**src/rtl/gpo_bank_pkg.sv**
```systemverilog
// gpo_bank_pkg: shared types and helpers for the GPO pad bank.
// Channel state, pad mode encoding and settle counter sizing.
package gpo_bank_pkg;

  localparam int GPO_DS_W = 2;

  typedef enum logic [1:0] {
    IDLE  = 2'd0,
    ON    = 2'd1,
    BREAK = 2'd2
  } ch_state_t;

  typedef enum logic [1:0] {
    MODE_PP  = 2'b00,
    MODE_OD  = 2'b01,
    MODE_OS  = 2'b10,
    MODE_RSV = 2'b11
  } gpo_mode_t;

  // counter only has to reach settle-1
  function automatic int cnt_w(input int settle);
    return (settle <= 1) ? 1 : $clog2(settle);
  endfunction

endpackage

```
**src/rtl/gpo_bank_ch.sv**
```systemverilog
// gpo_bank_ch: one pad channel with break-before-make sequencing.
// Any drive/mode change while enabled tristates the pad for SETTLE_CYC.
module gpo_bank_ch
  import gpo_bank_pkg::*;
#(
  parameter int SETTLE_CYC = 4
) (
  input  logic                clk,
  input  logic                rst_n,
  input  logic                dout,
  input  logic                oe_req,
  input  logic [GPO_DS_W-1:0] ds_req,
  input  logic [1:0]          mode,
  input  logic                vbias_ok,
  output logic                pad_do,
  output logic                pad_oe,
  output logic                pad_odp,
  output logic                pad_odn,
  output logic [GPO_DS_W-1:0] pad_ds,
  output logic                busy
);

  localparam int CW = cnt_w(SETTLE_CYC);
  localparam logic [CW-1:0] LAST = CW'(SETTLE_CYC - 1);

  ch_state_t           state;
  gpo_mode_t           mode_q;
  gpo_mode_t           mode_in;
  logic [CW-1:0]       cnt;
  logic [GPO_DS_W-1:0] eff_ds;
  logic                changed;
  logic                reserved;

  assign mode_in  = gpo_mode_t'(mode);
  assign eff_ds   = vbias_ok ? ds_req : '0;
  assign reserved = (mode_in == MODE_RSV);
  // pad_ds/mode_q always hold what the pad currently sees
  assign changed  = (eff_ds != pad_ds) || (mode_in != mode_q);

  always_ff @(posedge clk or negedge rst_n) begin
    if (!rst_n) begin
      state   <= IDLE;
      mode_q  <= MODE_PP;
      cnt     <= '0;
      pad_do  <= 1'b0;
      pad_oe  <= 1'b0;
      pad_odp <= 1'b0;
      pad_odn <= 1'b0;
      pad_ds  <= '0;
      busy    <= 1'b0;
    end else begin
      pad_do  <= dout;
      pad_ds  <= eff_ds;
      mode_q  <= mode_in;
      pad_odp <= (mode_in == MODE_OD);
      pad_odn <= (mode_in == MODE_OS);
      unique case (state)
        IDLE: begin
          cnt  <= '0;
          busy <= 1'b0;
          if (oe_req && !reserved) begin
            state  <= ON;
            pad_oe <= 1'b1;
          end else begin
            pad_oe <= 1'b0;
          end
        end
        ON, BREAK: begin
          if (!oe_req || reserved) begin
            state  <= IDLE;
            pad_oe <= 1'b0;
            busy   <= 1'b0;
            cnt    <= '0;
          end else if (changed) begin
            state  <= BREAK;
            pad_oe <= 1'b0;
            busy   <= 1'b1;
            cnt    <= '0;
          end else if (state == ON) begin
            pad_oe <= 1'b1;
            busy   <= 1'b0;
          end else if (cnt == LAST) begin
            state  <= ON;
            pad_oe <= 1'b1;
            busy   <= 1'b0;
            cnt    <= '0;
          end else begin
            pad_oe <= 1'b0;
            busy   <= 1'b1;
            cnt    <= cnt + 1'b1;
          end
        end
        default: begin
          state  <= IDLE;
          pad_oe <= 1'b0;
          busy   <= 1'b0;
          cnt    <= '0;
        end
      endcase
    end
  end

endmodule

```
**src/rtl/gpo_bank_ctrl.sv**
```systemverilog
// gpo_bank_ctrl: bank of NCH GPO pad channels plus bank-wide SR/CO.
// Define GPO_BANK_BIASFLT_EN to add the sticky bias-fault flag.
module gpo_bank_ctrl
  import gpo_bank_pkg::*;
#(
  parameter int NCH        = 8,
  parameter int SETTLE_CYC = 4
) (
  input  logic                    CLK_I,
  input  logic                    RSTN_I,
  input  logic [NCH-1:0]          DO_I,
  input  logic [NCH-1:0]          OE_I,
  input  logic [GPO_DS_W*NCH-1:0] DS_REQ_I,
  input  logic [2*NCH-1:0]        MODE_I,
  input  logic                    SR_I,
  input  logic                    CO_I,
  input  logic                    VBIAS_OK_I,
`ifdef GPO_BANK_BIASFLT_EN
  input  logic                    FLT_CLR_I,
  output logic                    BIAS_FLT_O,
`endif
  output logic [NCH-1:0]          PAD_DO_O,
  output logic [NCH-1:0]          PAD_OE_O,
  output logic [NCH-1:0]          PAD_ODP_O,
  output logic [NCH-1:0]          PAD_ODN_O,
  output logic [GPO_DS_W*NCH-1:0] PAD_DS_O,
  output logic                    PAD_SR_O,
  output logic                    PAD_CO_O,
  output logic [NCH-1:0]          BUSY_O
);

  if (SETTLE_CYC < 1 || SETTLE_CYC > 255) begin : g_bad_settle
    $error("gpo_bank_ctrl: SETTLE_CYC must be 1..255");
  end
  if (NCH < 1 || NCH > 32) begin : g_bad_nch
    $error("gpo_bank_ctrl: NCH must be 1..32");
  end

  for (genvar i = 0; i < NCH; i++) begin : g_ch
    gpo_bank_ch #(
      .SETTLE_CYC(SETTLE_CYC)
    ) u_ch (
      .clk     (CLK_I),
      .rst_n   (RSTN_I),
      .dout    (DO_I[i]),
      .oe_req  (OE_I[i]),
      .ds_req  (DS_REQ_I[GPO_DS_W*i +: GPO_DS_W]),
      .mode    (MODE_I[2*i +: 2]),
      .vbias_ok(VBIAS_OK_I),
      .pad_do  (PAD_DO_O[i]),
      .pad_oe  (PAD_OE_O[i]),
      .pad_odp (PAD_ODP_O[i]),
      .pad_odn (PAD_ODN_O[i]),
      .pad_ds  (PAD_DS_O[GPO_DS_W*i +: GPO_DS_W]),
      .busy    (BUSY_O[i])
    );
  end

  always_ff @(posedge CLK_I or negedge RSTN_I) begin
    if (!RSTN_I) begin
      PAD_SR_O <= 1'b0;
      PAD_CO_O <= 1'b0;
    end else begin
      PAD_SR_O <= SR_I;
      PAD_CO_O <= CO_I;
    end
  end

`ifdef GPO_BANK_BIASFLT_EN
  logic flt_set;

  // a channel is out of IDLE exactly when it is driving or breaking
  always_comb begin
    flt_set = 1'b0;
    for (int i = 0; i < NCH; i++) begin
      if ((PAD_OE_O[i] || BUSY_O[i]) &&
          (DS_REQ_I[GPO_DS_W*i +: GPO_DS_W] != '0))
        flt_set = 1'b1;
    end
    flt_set = flt_set && !VBIAS_OK_I;
  end

  always_ff @(posedge CLK_I or negedge RSTN_I) begin
    if (!RSTN_I)
      BIAS_FLT_O <= 1'b0;
    else if (flt_set)
      BIAS_FLT_O <= 1'b1;
    else if (FLT_CLR_I)
      BIAS_FLT_O <= 1'b0;
  end
`endif

endmodule

```
**config.mk**
```make
export PLATFORM = asap7
export DESIGN_NAME = gpo_bank_ctrl
export DESIGN_NICKNAME = d
export VERILOG_FILES = /design/src/rtl/gpo_bank_pkg.sv /design/src/rtl/gpo_bank_ch.sv /design/src/rtl/gpo_bank_ctrl.sv
export SDC_FILE = /design/constraint.sdc
export NUM_CORES = 1
export LEC_CHECK = 0
export ABC_AREA = 1
export BUFFER_PORTS_ARGS = -buffer_cell BUFx4_ASAP7_75t_R
export CAP_MARGIN = 10
export CORE_ASPECT_RATIO = 0.7
export CORE_MARGIN = 1
export CORE_UTILIZATION = 62
export CORNER = TC
export CTS_BUF_LIST = BUFx4_ASAP7_75t_R BUFx8_ASAP7_75t_R
export CTS_CLUSTER_DIAMETER = 20
export DETAILED_ROUTE_END_ITERATION = 8
export GPL_ROUTABILITY_DRIVEN = 0
export PLACE_DENSITY_LB_ADDON = 0.25
export SETUP_SLACK_MARGIN = 50.0
export SYNTH_ARGS = -nofsm -noshare
export SYNTH_HDL_FRONTEND = slang
export SYNTH_SLANG_ARGS = --single-unit
```
**constraint.sdc**
```tcl
# times in ps, capacitances in fF
create_clock -name CLK_I -period 643 [get_ports CLK_I]
set_input_delay 128.6 -clock CLK_I [delete_from_list [all_inputs] [get_ports CLK_I]]
set_output_delay 128.6 -clock CLK_I [all_outputs]
set_load 5 [all_outputs]
```
# Yosys cells after proc, flatten, opt, wreduce, memory -nomap -nowiden
# Cells that the tools add are included.
op_classes:
  n_addsub: 8
  n_eq_ne: 88
  muxes: 184
  n_reduce_logical: 64
op_table:
  columns: ["op", "n"]
  rows:
  - ["2-to-1 mux 2 bit", 88]
  - ["2-to-1 mux 1 bit", 80]
  - ["equality test 2 bit (second input constant)", 32]
  - ["equality test 2 x 1 -> 1 bit (second input constant)", 16]
  - ["!= test 2 bit", 16]
  - ["!= test 4 x 1 -> 1 bit (second input constant)", 8]
  - ["!= test 4 x 2 -> 1 bit (second input constant)", 8]
  - ["one-hot mux 2 bit (2 select lines)", 8]
  - ["AND reduction 3 bit", 8]
  - ["adder 2 x 1 -> 2 bit (second input constant)", 8]
  - ["zero test 1 bit", 16]
  - ["zero test 2 bit", 8]
  - ["logical OR 1 bit", 16]
  - ["!= test 2 x 1 -> 1 bit (second input constant)", 8]
  - ["one-hot mux 1 bit (2 select lines)", 8]
  - ["OR reduction 2 bit", 8]
  - ["logical AND 1 bit", 8]
totals:
  regBits: 106
  input_bits: 53

# Depth between registers and ports, before layout
# Gate-level depths: netlist (run 1).
depth:
  depth_word: 6
  depth_mapped: 8

# Modules after synthesis
# A second synthesis (run 1) with hierarchy kept.
unflattened:
  hier_cells: 549
  area_unflattened_um2: 87.028
by_module_without_submodules:
  columns: ["module", "instances", "cells_each", "area_each_um2", "seq_area_each_um2"]
  rows:
  - ["gpo_bank_ch", 8, 68, 10.760, 4.928]
  - ["gpo_bank_ctrl", 1, 5, 0.948, 0.758]

# Least setup slack after synthesis (run 1)
# No wires, ideal clock.
synth_path:
  kind: "input-to-reg"
  start: "input VBIAS_OK_I"
  end: "register g_ch[0].u_ch.busy"
  arrival_time_ps: 287.4
  required_time_ps: 624.0
  setup_slack_ps: 336.7
  path_stages: 7
  path_buffers: 2
  path_cell_list: "BUFx6f -> BUFx12f -> NAND2x2 -> XOR2x2 -> INVx2 -> NAND3x2 -> AND3x4"
synth_via:
  elab_chain_cells: 6
synth_rtl:
  columns: ["element", "line_no", "text"]
  rows:
  - ["start: declaration", "gpo_bank_ctrl.sv:17", "input logic VBIAS_OK_I,"]
  - ["2-to-1 mux 2 bit", "gpo_bank_ch.sv:35", "assign eff_ds = vbias_ok ? ds_req : '0;"]
  - ["!= test 2 bit", "gpo_bank_ch.sv:38", "assign changed = (eff_ds != pad_ds) || (mode_in != mode_q);"]
  - ["logical OR 1 bit", "gpo_bank_ch.sv:38", null]
  - ["2-to-1 mux 1 bit", "gpo_bank_ch.sv:74", "end else if (changed) begin"]
  - ["2-to-1 mux 1 bit", "gpo_bank_ch.sv:69", "if (!oe_req || reserved) begin"]
  - ["2-to-1 mux 1 bit", "gpo_bank_ch.sv:57", "unique case (state)"]
  - ["end signal: assignment", "gpo_bank_ch.sv:60", "busy <= 1'b0;"]
  - ["end signal: assignment", "gpo_bank_ch.sv:72", "busy <= 1'b0;"]
  - ["end signal: assignment", "gpo_bank_ch.sv:77", "busy <= 1'b1;"]
  - ["end: declaration", "gpo_bank_ch.sv:20", "output logic busy"]
# Every way passes these cells.
# A chain may end at the register's enable or synchronous reset.

# Final worst setup path (run 1)
layout_path:
  start: "register g_ch[2].u_ch.pad_ds[1]"
  end: "output PAD_DS_O[5]"
layout_lines:
  columns: ["element", "line_no", "text"]
  rows:
  - ["start: declaration", "gpo_bank_ch.sv:19", "output logic [GPO_DS_W-1:0] pad_ds,"]
  - ["start signal: assignment", "gpo_bank_ch.sv:53", "pad_ds <= eff_ds;"]
  - ["end: declaration", "gpo_bank_ctrl.sv:26", "output logic [GPO_DS_W*NCH-1:0] PAD_DS_O,"]
# No word-level cell between the ends.

==> summary.txt, run 1 <==
Run status
  – Status: complete, no violations

Routing
  – Routed len/inst: 1.51 um
  – Highest metal used: M5
  – Via-per-instance ratio: 5.78
  – M3 WL: 656 um
  – M2 wire length: 438 um
  – TritonRoute pass-1 iters: 4
  – Routed Antenna Nets: 0
  – DR WL M4: 109 um
  – Final wirelength: 1280 um
  – Vias: 4886
  – Initial detailed-routing violation count: 75
  – DRC viols: 0

Worst setup path
  – R2R Setup Slk: 425 ps
  – Worst EP arrival: 190 ps
  – Critical Path Stages: 2
  – CP Capture Type: output port
  – CP max stage cell: DFFASRHQNx1
  – Critical path required time: 514 ps
  – CP cell instances: INVx1, BUFx4
  – Crit path buffers/inverters: 2
  – Worst setup path start: g_ch[2].u_ch.pad_ds[1]
  – Setup crit end: PAD_DS_O[5]
  – Worst setup path class: reg -> out
  – R2r endpoint: g_ch[0].u_ch.cnt[0]
  – Max incr delay on CP: 68 ps
  – CP startpoint kind: flop
  – Worst r2r path cells: 5
  – Reg2reg start: g_ch[0].u_ch.state[0]
  – Crit path max fanout: 2
  – Largest delay share family, worst path: flip-flops

Cells and area
  – Share of cells above drive strength 1: 0.298
  – Finished Layout Cells: 846
  – Fillers: 652
  – Final #Nets: 824
  – Inserted Diodes: 0
  – Reg area: 40.2 sq um
  – Footprint of the multi-input gates: 35.7 sq um
  – Layout area overhead: 18.7%

STA
  – Setup TNS: 0 ps
  – Final Worst Setup Slack: 325 ps
  – RSZ-0062 raised after global routing: false
  – Final setup violating endpoints: 0
  – Final Slew Violations: 0
  – Hold Vio Cnt, Final: 0
  – Worst Clk Skew: 5.13 ps
  – Fin crit share: 0.495
  – Max Freq: 3140 MHz
  – Worst rel slew slack: 0.0557
  – Worst-margin pin slew: 302 ps
  – Period minus WS final: 318 ps

Pwr
  – Lkg Pwr: 0.0660 uW
  – VDD IR max: 1.24 mV
  – Power per cell area: 3600 nW/um^2

Die
  – DIE WIDTH: 16.0 um
  – Die area: 190 sq um
  – Die extent in y: 11.8 um
  – Top-level I/O count: 111
  – Row count: 36
  – Initial Util: 0.630
  – Core ar.: 136 sq um

Synth
  – Cell with the most instances after synthesis: INVx1
  – Synth top area share: 0.469
  – Synth top cells by count: INVx1, DFFASRHQNx1, NAND2x1, XOR2x2, NOR2x1
  – Yosys reg bits: 106
  – Synth Instances: 587
  – Sequential element share of the synthesized area: 0.469
  – Synth warn: 1
  – Syn Area/Cell: 0.146 sq um
  – Synth cell types: 28
  – Largest area contributor in the netlist: DFFASRHQNx1
  – Synth area leaders: DFFASRHQNx1, XOR2x2, INVx1
  – Async SR Flop Fraction: 1.00
  – Top_reg_cell synth: DFFASRHQNx1
  – Mapped Area: 85.6 sq um

Placed design
  – Buffers added on ports: 110
  – Placement Setup Slack: 291 ps
  – Placed Cells: 832
  – DP HPWL: 1020 um

Clocking
  – Clock Tree Root: BUFx4
  – CTS Buffer Depth: 2
  – Setup Buffers After CTS: 0
  – CTS tree: done
  – Hold_buf cts: 0
  – H-tree levels: 3
  – Total CTS buffers: 9
  – Skew-Pair Late Insertion Delay: 66 ps
  – Sink Count: 106
  – Post-CTS Resized: 0
  – Clock transition at path regs: 28 ps

Global route
  – Total track usage: 0.0862
  – Vias in the first global route: 4878
  – First-pass GRT wire length: 2150 um
  – Largest net degree at the start of global routing: 107
  – Overflow after GRT: 0

Min path
  – Hold Path Class: in -> reg

Flow run
  – Max-Cap Viols: 0
-- worst min path at each step --
stage,startpoint,endpoint,cells after the start
5_1_grt,CO_I,PAD_CO_O,1
3_3_place_gp,g_ch[2].u_ch.cnt[1],g_ch[2].u_ch.cnt[1],3
4_1_cts,CO_I,PAD_CO_O,1
2_1_floorplan,g_ch[2].u_ch.cnt[1],g_ch[2].u_ch.cnt[1],3
3_5_place_dp,g_ch[0].u_ch.cnt[1],g_ch[0].u_ch.cnt[1],3
6_report,CO_I,PAD_CO_O,1
-- cells by family after synthesis --
group	after synthesis	synth area share
buf+inv	184	0.113
simple gates	179	0.226
flops	106	0.469
xor+xnor	64	0.120
compound gates	53	0.0712
other cells	1	0.000511
-- cell usage in the layout (no fill, tap or decap) --
cell type / count
INVx1: 138
BUFx4: 120
DFFASRHQNx1: 106
TIEHIx1: 106
NAND2x1: 68
XOR2x2: 48
NOR2x1: 47
AOI21x1: 18
XNOR2x2: 16
NOR3x1: 16
OAI21x1: 13
NAND2x2: 12
OAI22x1: 8
AO21x1: 8
NAND3x1: 8
AND2x2: 7
OA21x2: 6
AND3x2: 6
NAND3x2: 4
AND3x1: 4
INVx2: 3
OR3x1: 3
INVx4: 3
NOR2x2: 2
AND3x4: 2
INVx3: 1
BUFx8: 1
-- per-layer routing --
metal,vias up,global-route usage
M7,-,0
M6,0,0
M5,0,0.0308
M4,79,0.0319
M3,241,0.183
M2,2627,0.177
M1,1939,-
-- state kept, by name (all words and copies together), names as in the netlist --
name	cells
g_ch.u_ch.cnt	16
g_ch.u_ch.mode_q	16
g_ch.u_ch.pad_ds	16
g_ch.u_ch.state	16
g_ch.u_ch.busy	8
g_ch.u_ch.pad_do	8
g_ch.u_ch.pad_odn	8
g_ch.u_ch.pad_odp	8
g_ch.u_ch.pad_oe	8
PAD_CO_O	1
PAD_SR_O	1
-- per-stage QoR --
| step | hold WS, ps | area, sq um | power (uW) | util |
|---|---|---|---|---|
| 4_1_cts | 64.9 | 102 | 369 | 0.747 |
| 3_3_place_gp | 70.6 | 100 | 275 | 0.737 |
| 5_1_grt | 61.6 | 102 | 379 | 0.747 |
| 6_report | 66.5 | 102 | 366 | 0.747 |
| 3_5_place_dp | 72.4 | 100 | 277 | 0.737 |
| 2_1_floorplan | 69.0 | 90.2 | 249 | - |
-- worst register-to-register path, delay by kind of cell (launching register included) --
| kind | cells | stage delay, ps |
|---|---|---|
| flops | 1 | 75 |
| simple gates | 3 | 61 |
| compound gates | 1 | 13 |
| xor+xnor | 1 | 49 |
-- power breakdown --
group / internal, uW / switching, uW
Sequential: 148 / 7.82
Combinational: 50.6 / 65.5
Clock: 34.9 / 59.1
Total: 234 / 132
-- cell type report --
class                           instances  area share
Clock buffer                           11      0.0118
Clock inverter                          3     0.00201
Inverter                              142      0.0624
Multi-Input combinational cell        296       0.352
Sequential cell                       106       0.395
Tap cell                               72      0.0207
Tie cell                              106      0.0456
Timing Repair Buffer                  110       0.110
(Power assumes the default switching activity.)
==> run 2, diff against run 1 <==
- CORE_UTILIZATION: 62 -> 59
- clock period: 643 -> 305 ps (I/O delays scaled with it)
==> summary.txt, run 2 (synthesized netlist as in run 1, its figures left out) <==
Run status
  – Status: complete, no violations

STA
  – Period minus WS final: 246 ps
  – Final Worst Setup Slack: 59.2 ps
  – Fin crit share: 0.806
  – Worst Clk Skew: 5.91 ps
  – RSZ-0062 raised after global routing: false
  – Worst rel slew slack: 0.684
  – Worst-margin pin slew: 101 ps
  – Setup TNS: 0 ps
  – Hold Vio Cnt, Final: 0
  – Final setup violating endpoints: 0
  – Max Freq: 4070 MHz
  – Final Slew Violations: 0
  – WHS: 6.83 ps

Min path
  – Hold Path Class: in -> reg

Routing
  – M3 WL: 636 um
  – Via-per-instance ratio: 5.68
  – TritonRoute pass-1 iters: 2
  – Initial detailed-routing violation count: 82
  – DR WL M4: 142 um
  – M2 wire length: 442 um
  – DRC viols: 0
  – Final wirelength: 1280 um
  – Routed len/inst: 1.44 um
  – Vias: 5044
  – Routed Antenna Nets: 0

Worst setup path
  – R2R Setup Slk: 77 ps
  – Crit path buffers/inverters: 2
  – CP startpoint kind: flop
  – Critical Path Stages: 2
  – Crit path max fanout: 2
  – Setup crit end: PAD_DS_O[2]
  – CP max stage cell: DFFASRHQNx1
  – Critical path required time: 244 ps
  – Reg2reg start: g_ch[6].u_ch.pad_ds[1]
  – Max incr delay on CP: 69 ps
  – Worst setup path start: g_ch[1].u_ch.pad_ds[0]
  – CP cell instances: INVx1, BUFx4
  – Worst EP arrival: 185 ps
  – Worst setup path class: reg -> out
  – CP Capture Type: output port
  – Largest delay share family, worst path: flip-flops
  – R2r endpoint: g_ch[6].u_ch.cnt[0]
  – Worst r2r path cells: 7

Cells and area
  – Inserted Diodes: 0
  – Reg area: 40.2 sq um
  – Final #Nets: 862
  – Share of cells above drive strength 1: 0.334
  – Layout area overhead: 22.6%
  – Commonest non-fill, non-tap cell in the layout: INVx1
  – Footprint of the multi-input gates: 35.7 sq um
  – Finished Cell Area: 105 sq um
  – Fillers: 686
  – Commonest non-fill, non-tap cells in the layout: INVx1, BUFx4, DFFASRHQNx1, TIEHIx1, NAND2x1

Placed design
  – Buffers added on ports: 110
  – DP HPWL: 1050 um
  – Placement Setup Slack: 18.2 ps
  – Placed cell area: 101 sq um

Clocking
  – Clock transition at path regs: 31 ps
  – CTS tree: done
  – Clock Tree Root: BUFx4
  – Total CTS buffers: 9
  – Skew-Pair Late Insertion Delay: 67 ps
  – CTS Buffer Depth: 2
  – H-tree levels: 3
  – Sink Count: 106

Die
  – Row count: 37
  – Die extent in y: 12.1 um
  – Core ar.: 143 sq um
  – DIE WIDTH: 16.4 um
  – Die area: 198 sq um
  – Initial Util: 0.597
  – Top-level I/O count: 111

Pwr
  – Lkg Pwr: 0.0697 uW
  – Power per cell area: 7600 nW/um^2
  – VDD IR max: 3.64 mV

Global route
  – Total track usage: 0.0831
  – Vias in the first global route: 4972
  – Overflow after GRT: 0
  – Largest net degree at the start of global routing: 33
  – First-pass GRT wire length: 2160 um

Flow run
  – Max-Cap Viols: 0
-- run 2: changes by cell type in the layout (fill, tap and decap cells not counted) --
cell	before	now
BUFx4f	0	1
BUFx4	120	122
BUFx2	0	26
INVx1	138	137
INVx2	3	2
INVx4	3	2
BUFx6f	0	1
BUFx3	0	11
INVx3	1	3
-- run 2: cell type report --
class                           count  area share
Clock inverter                      2     0.00139
Tie cell                          106      0.0442
Clock buffer                       14      0.0143
Tap cell                           74      0.0206
Inverter                          142      0.0606
Multi-Input combinational cell    296       0.340
Sequential cell                   106       0.383
Timing Repair Buffer              148       0.136
-- run 2: timing repair --
action | 4_1_cts | 5_1_grt
endpoints found under the setup margin | 0 | 8
hold endpoints to repair | 10 | 17
setup buffers | 0 | 8
gates resized for setup | 0 | 2
hold buffers | 10 | 16
-- run 2: per-stage QoR --
step	util	std cells	total power, uW
floorplan	-	692	526
global route	0.731	888	826
detailed placement	0.702	838	584
finish	0.731	888	797
CTS	0.718	864	797
global placement	0.702	838	580
-- run 2: how the worst min path moves through the flow --
stage | start | to | slack (ps) | depth (start not counted)
3_5_place_dp | g_ch[2].u_ch.cnt[1] | g_ch[2].u_ch.cnt[1] | 72 | 3
4_1_cts | MODE_I[13] | g_ch[6].u_ch.mode_q[1] | 0.8 | 1
6_report | MODE_I[6] | g_ch[3].u_ch.mode_q[0] | 7 | 1
5_1_grt | MODE_I[6] | g_ch[3].u_ch.mode_q[0] | 0.8 | 1
2_1_floorplan | RSTN_I | PAD_CO_O | 40 | 0
3_3_place_gp | g_ch[2].u_ch.cnt[1] | g_ch[2].u_ch.cnt[1] | 71 | 3
-- run 2: where the power goes --
part	switching [uW]	internal [uW]	total [uW]
registers	16.6	312	329
logic	140	114	254
clock network	124	90.0	214
-- run 2: per-layer routing --
| layer | vias to the layer above | share of wire | global-route usage |
|---|---|---|---|
| M7 | - | 0 | 0 |
| M6 | 0 | 0 | 0 |
| M5 | 0 | 0.048 | 0.0303 |
| M4 | 70 | 0.11 | 0.0392 |
| M3 | 254 | 0.50 | 0.168 |
| M2 | 2703 | 0.34 | 0.173 |
| M1 | 2017 | - | - |
==> run 3, diff against run 2 <==
- clock period: 305 -> 250 ps (I/O delays scaled with it)
==> summary.txt, run 3 (synthesized netlist as in run 1, its figures left out) <==
Cells and area
  – Share of cells above drive strength 1: 0.419
  – Layout area overhead: 34.6%
  – Commonest non-fill, non-tap cell in the layout: INVx1
  – Commonest non-fill, non-tap cells in the layout: INVx1, DFFASRHQNx1, TIEHIx1
  – Final #Nets: 917
  – Fin util: 0.803
  – Fillers: 606
  – Inserted Diodes: 0

Die
  – DIE WIDTH: 16.4 um
  – Core ar.: 143 sq um
  – Top-level I/O count: 111
  – Die extent in y: 12.1 um
  – Initial Util: 0.597
  – Row count: 37
  – Die area: 198 sq um

Worst setup path
  – Worst EP arrival: 281 ps
  – Most frequent CP cell: BUFx3
  – Max incr delay on CP: 71 ps
  – CP max stage cell: DFFASRHQNx1
  – Worst setup path class: reg -> reg
  – CP Capture Type: flop
  – Crit path max fanout: 3
  – CP startpoint kind: flop
  – Crit path buffers/inverters: 2
  – Critical path required time: 301 ps
  – Largest delay share family, worst path: flip-flops
  – CP cell instances: BUFx3, BUFx3, XOR2x2, NOR2x2, NAND3x2, AND3x2

STA
  – Hold Vio Cnt, Final: 0
  – Final setup violating endpoints: 0
  – Worst-margin pin slew: 95.4 ps
  – Period minus WS final: 230 ps
  – Max Freq: 4350 MHz
  – Final Slew Violations: 0
  – Worst rel slew slack: 0.702
  – RSZ-0062 raised after global routing: true
  – Fin crit share: 0.920
  – WHS: 2.14 ps
  – Worst Clk Skew: 5.19 ps

Global route
  – First-pass GRT wire length: 2460 um
  – Vias in the first global route: 5327
  – Total track usage: 0.0950
  – Overflow after GRT: 0
  – Largest net degree at the start of global routing: 34

Clocking
  – Skew-Pair Late Insertion Delay: 69 ps
  – Total CTS buffers: 9
  – CTS tree: done
  – H-tree levels: 3
  – Sink Count: 106
  – Clock transition at path regs: 31 ps
  – CTS Buffer Depth: 2
  – Clock Tree Root: BUFx4

Pwr
  – Power per cell area: 9050 nW/um^2
  – Final Power: 1040 uW
  – VDD IR max: 3.63 mV
  – Lkg Pwr: 0.0851 uW

Routing
  – Routed len/inst: 1.57 um
  – Vias: 5396
  – Via-per-instance ratio: 5.72
  – Initial detailed-routing violation count: 104
  – Final wirelength: 1480 um
  – Routed Antenna Nets: 0
  – DRC viols: 0
  – TritonRoute pass-1 iters: 3

Placed design
  – Buffers added on ports: 110
  – DP HPWL: 1120 um

Run status
  – Status: complete, no violations

Min path
  – Hold Path Class: in -> async

Flow run
  – Max-Cap Viols: 0
==> run 3: final timing paths <==
| check | cells after the start | endpoint | slack [ps] | startpoint |
|---|---|---|---|---|
| worst max register to register | 6 | g_ch[3].u_ch.state[1] | 20 | g_ch[3].u_ch.pad_ds[1] |
| min in group CLK_I | 3 | g_ch[1].u_ch.pad_ds[0] | 4 | DS_REQ_I[2] |
| max in group asynchronous | 3 | g_ch[3].u_ch.state[1] | 155 | RSTN_I |
| worst max-delay path | 6 | g_ch[3].u_ch.state[1] | 20 | g_ch[3].u_ch.pad_ds[1] |
| worst min register to register | 2 | g_ch[2].u_ch.cnt[0] | 68 | g_ch[2].u_ch.cnt[0] |
| worst min-delay path | 2 | g_ch[7].u_ch.pad_oe | 2 | RSTN_I |
==> run 3: routing by layer <==
layer,wire (um),GRT usage,up-vias
M7,0,0,-
M6,0,0,0
M5,56,0.0274,0
M4,139,0.0374,66
M3,782,0.199,258
M2,502,0.202,2957
M1,-,-,2115
==> run 3: per-stage QoR <==
stage,setup WS (ps),area (sq um),setup TNS (ps),std cells
global route,14.1,115,0,943
global placement,-3.90,102,-3.90,848
CTS,19.7,113,0,930
finish,20.1,115,0,943
floorplan,25.0,90.7,0,692
detailed placement,-8.39,102,-12.2,848
==> run 3: cell type report <==
type | count | area [sq um] | share of cell area
clock buffers | 10 | 1.09 | 0.00949
inverters | 142 | 6.58 | 0.0571
tie cells | 106 | 4.64 | 0.0402
well taps | 74 | 2.16 | 0.0187
repair buffers | 203 | 21.8 | 0.189
flip-flops and latches | 106 | 40.2 | 0.349
multi-input cells | 296 | 37.9 | 0.329
clock inverters | 6 | 0.802 | 0.00696
==> run 3: worst reg2reg max path: cells and delay by family, from the launching register on <==
family | cells | stage delay, ps
xor gates and xnor gates | 1 | 35
DFF | 1 | 71
and+or+nand+nor | 3 | 65
buffers and inverters | 2 | 43
==> run 3: timing repair <==
| item | in CTS | in global routing |
|---|---|---|
| pin swaps | 39 | 25 |
| hold endpoints to repair | 71 | 6 |
| setup buffers | 30 | 7 |
| endpoints found under the setup margin | 91 | 104 |
| hold buffers | 36 | 6 |
| resized for setup | 128 | 13 |
==> run 3: where the power goes <==
part / switching, uW / internal (uW) / total, uW
Clock: 177 / 93.5 / 270
Combinational: 198 / 175 / 372
Sequential: 20.1 / 380 / 401
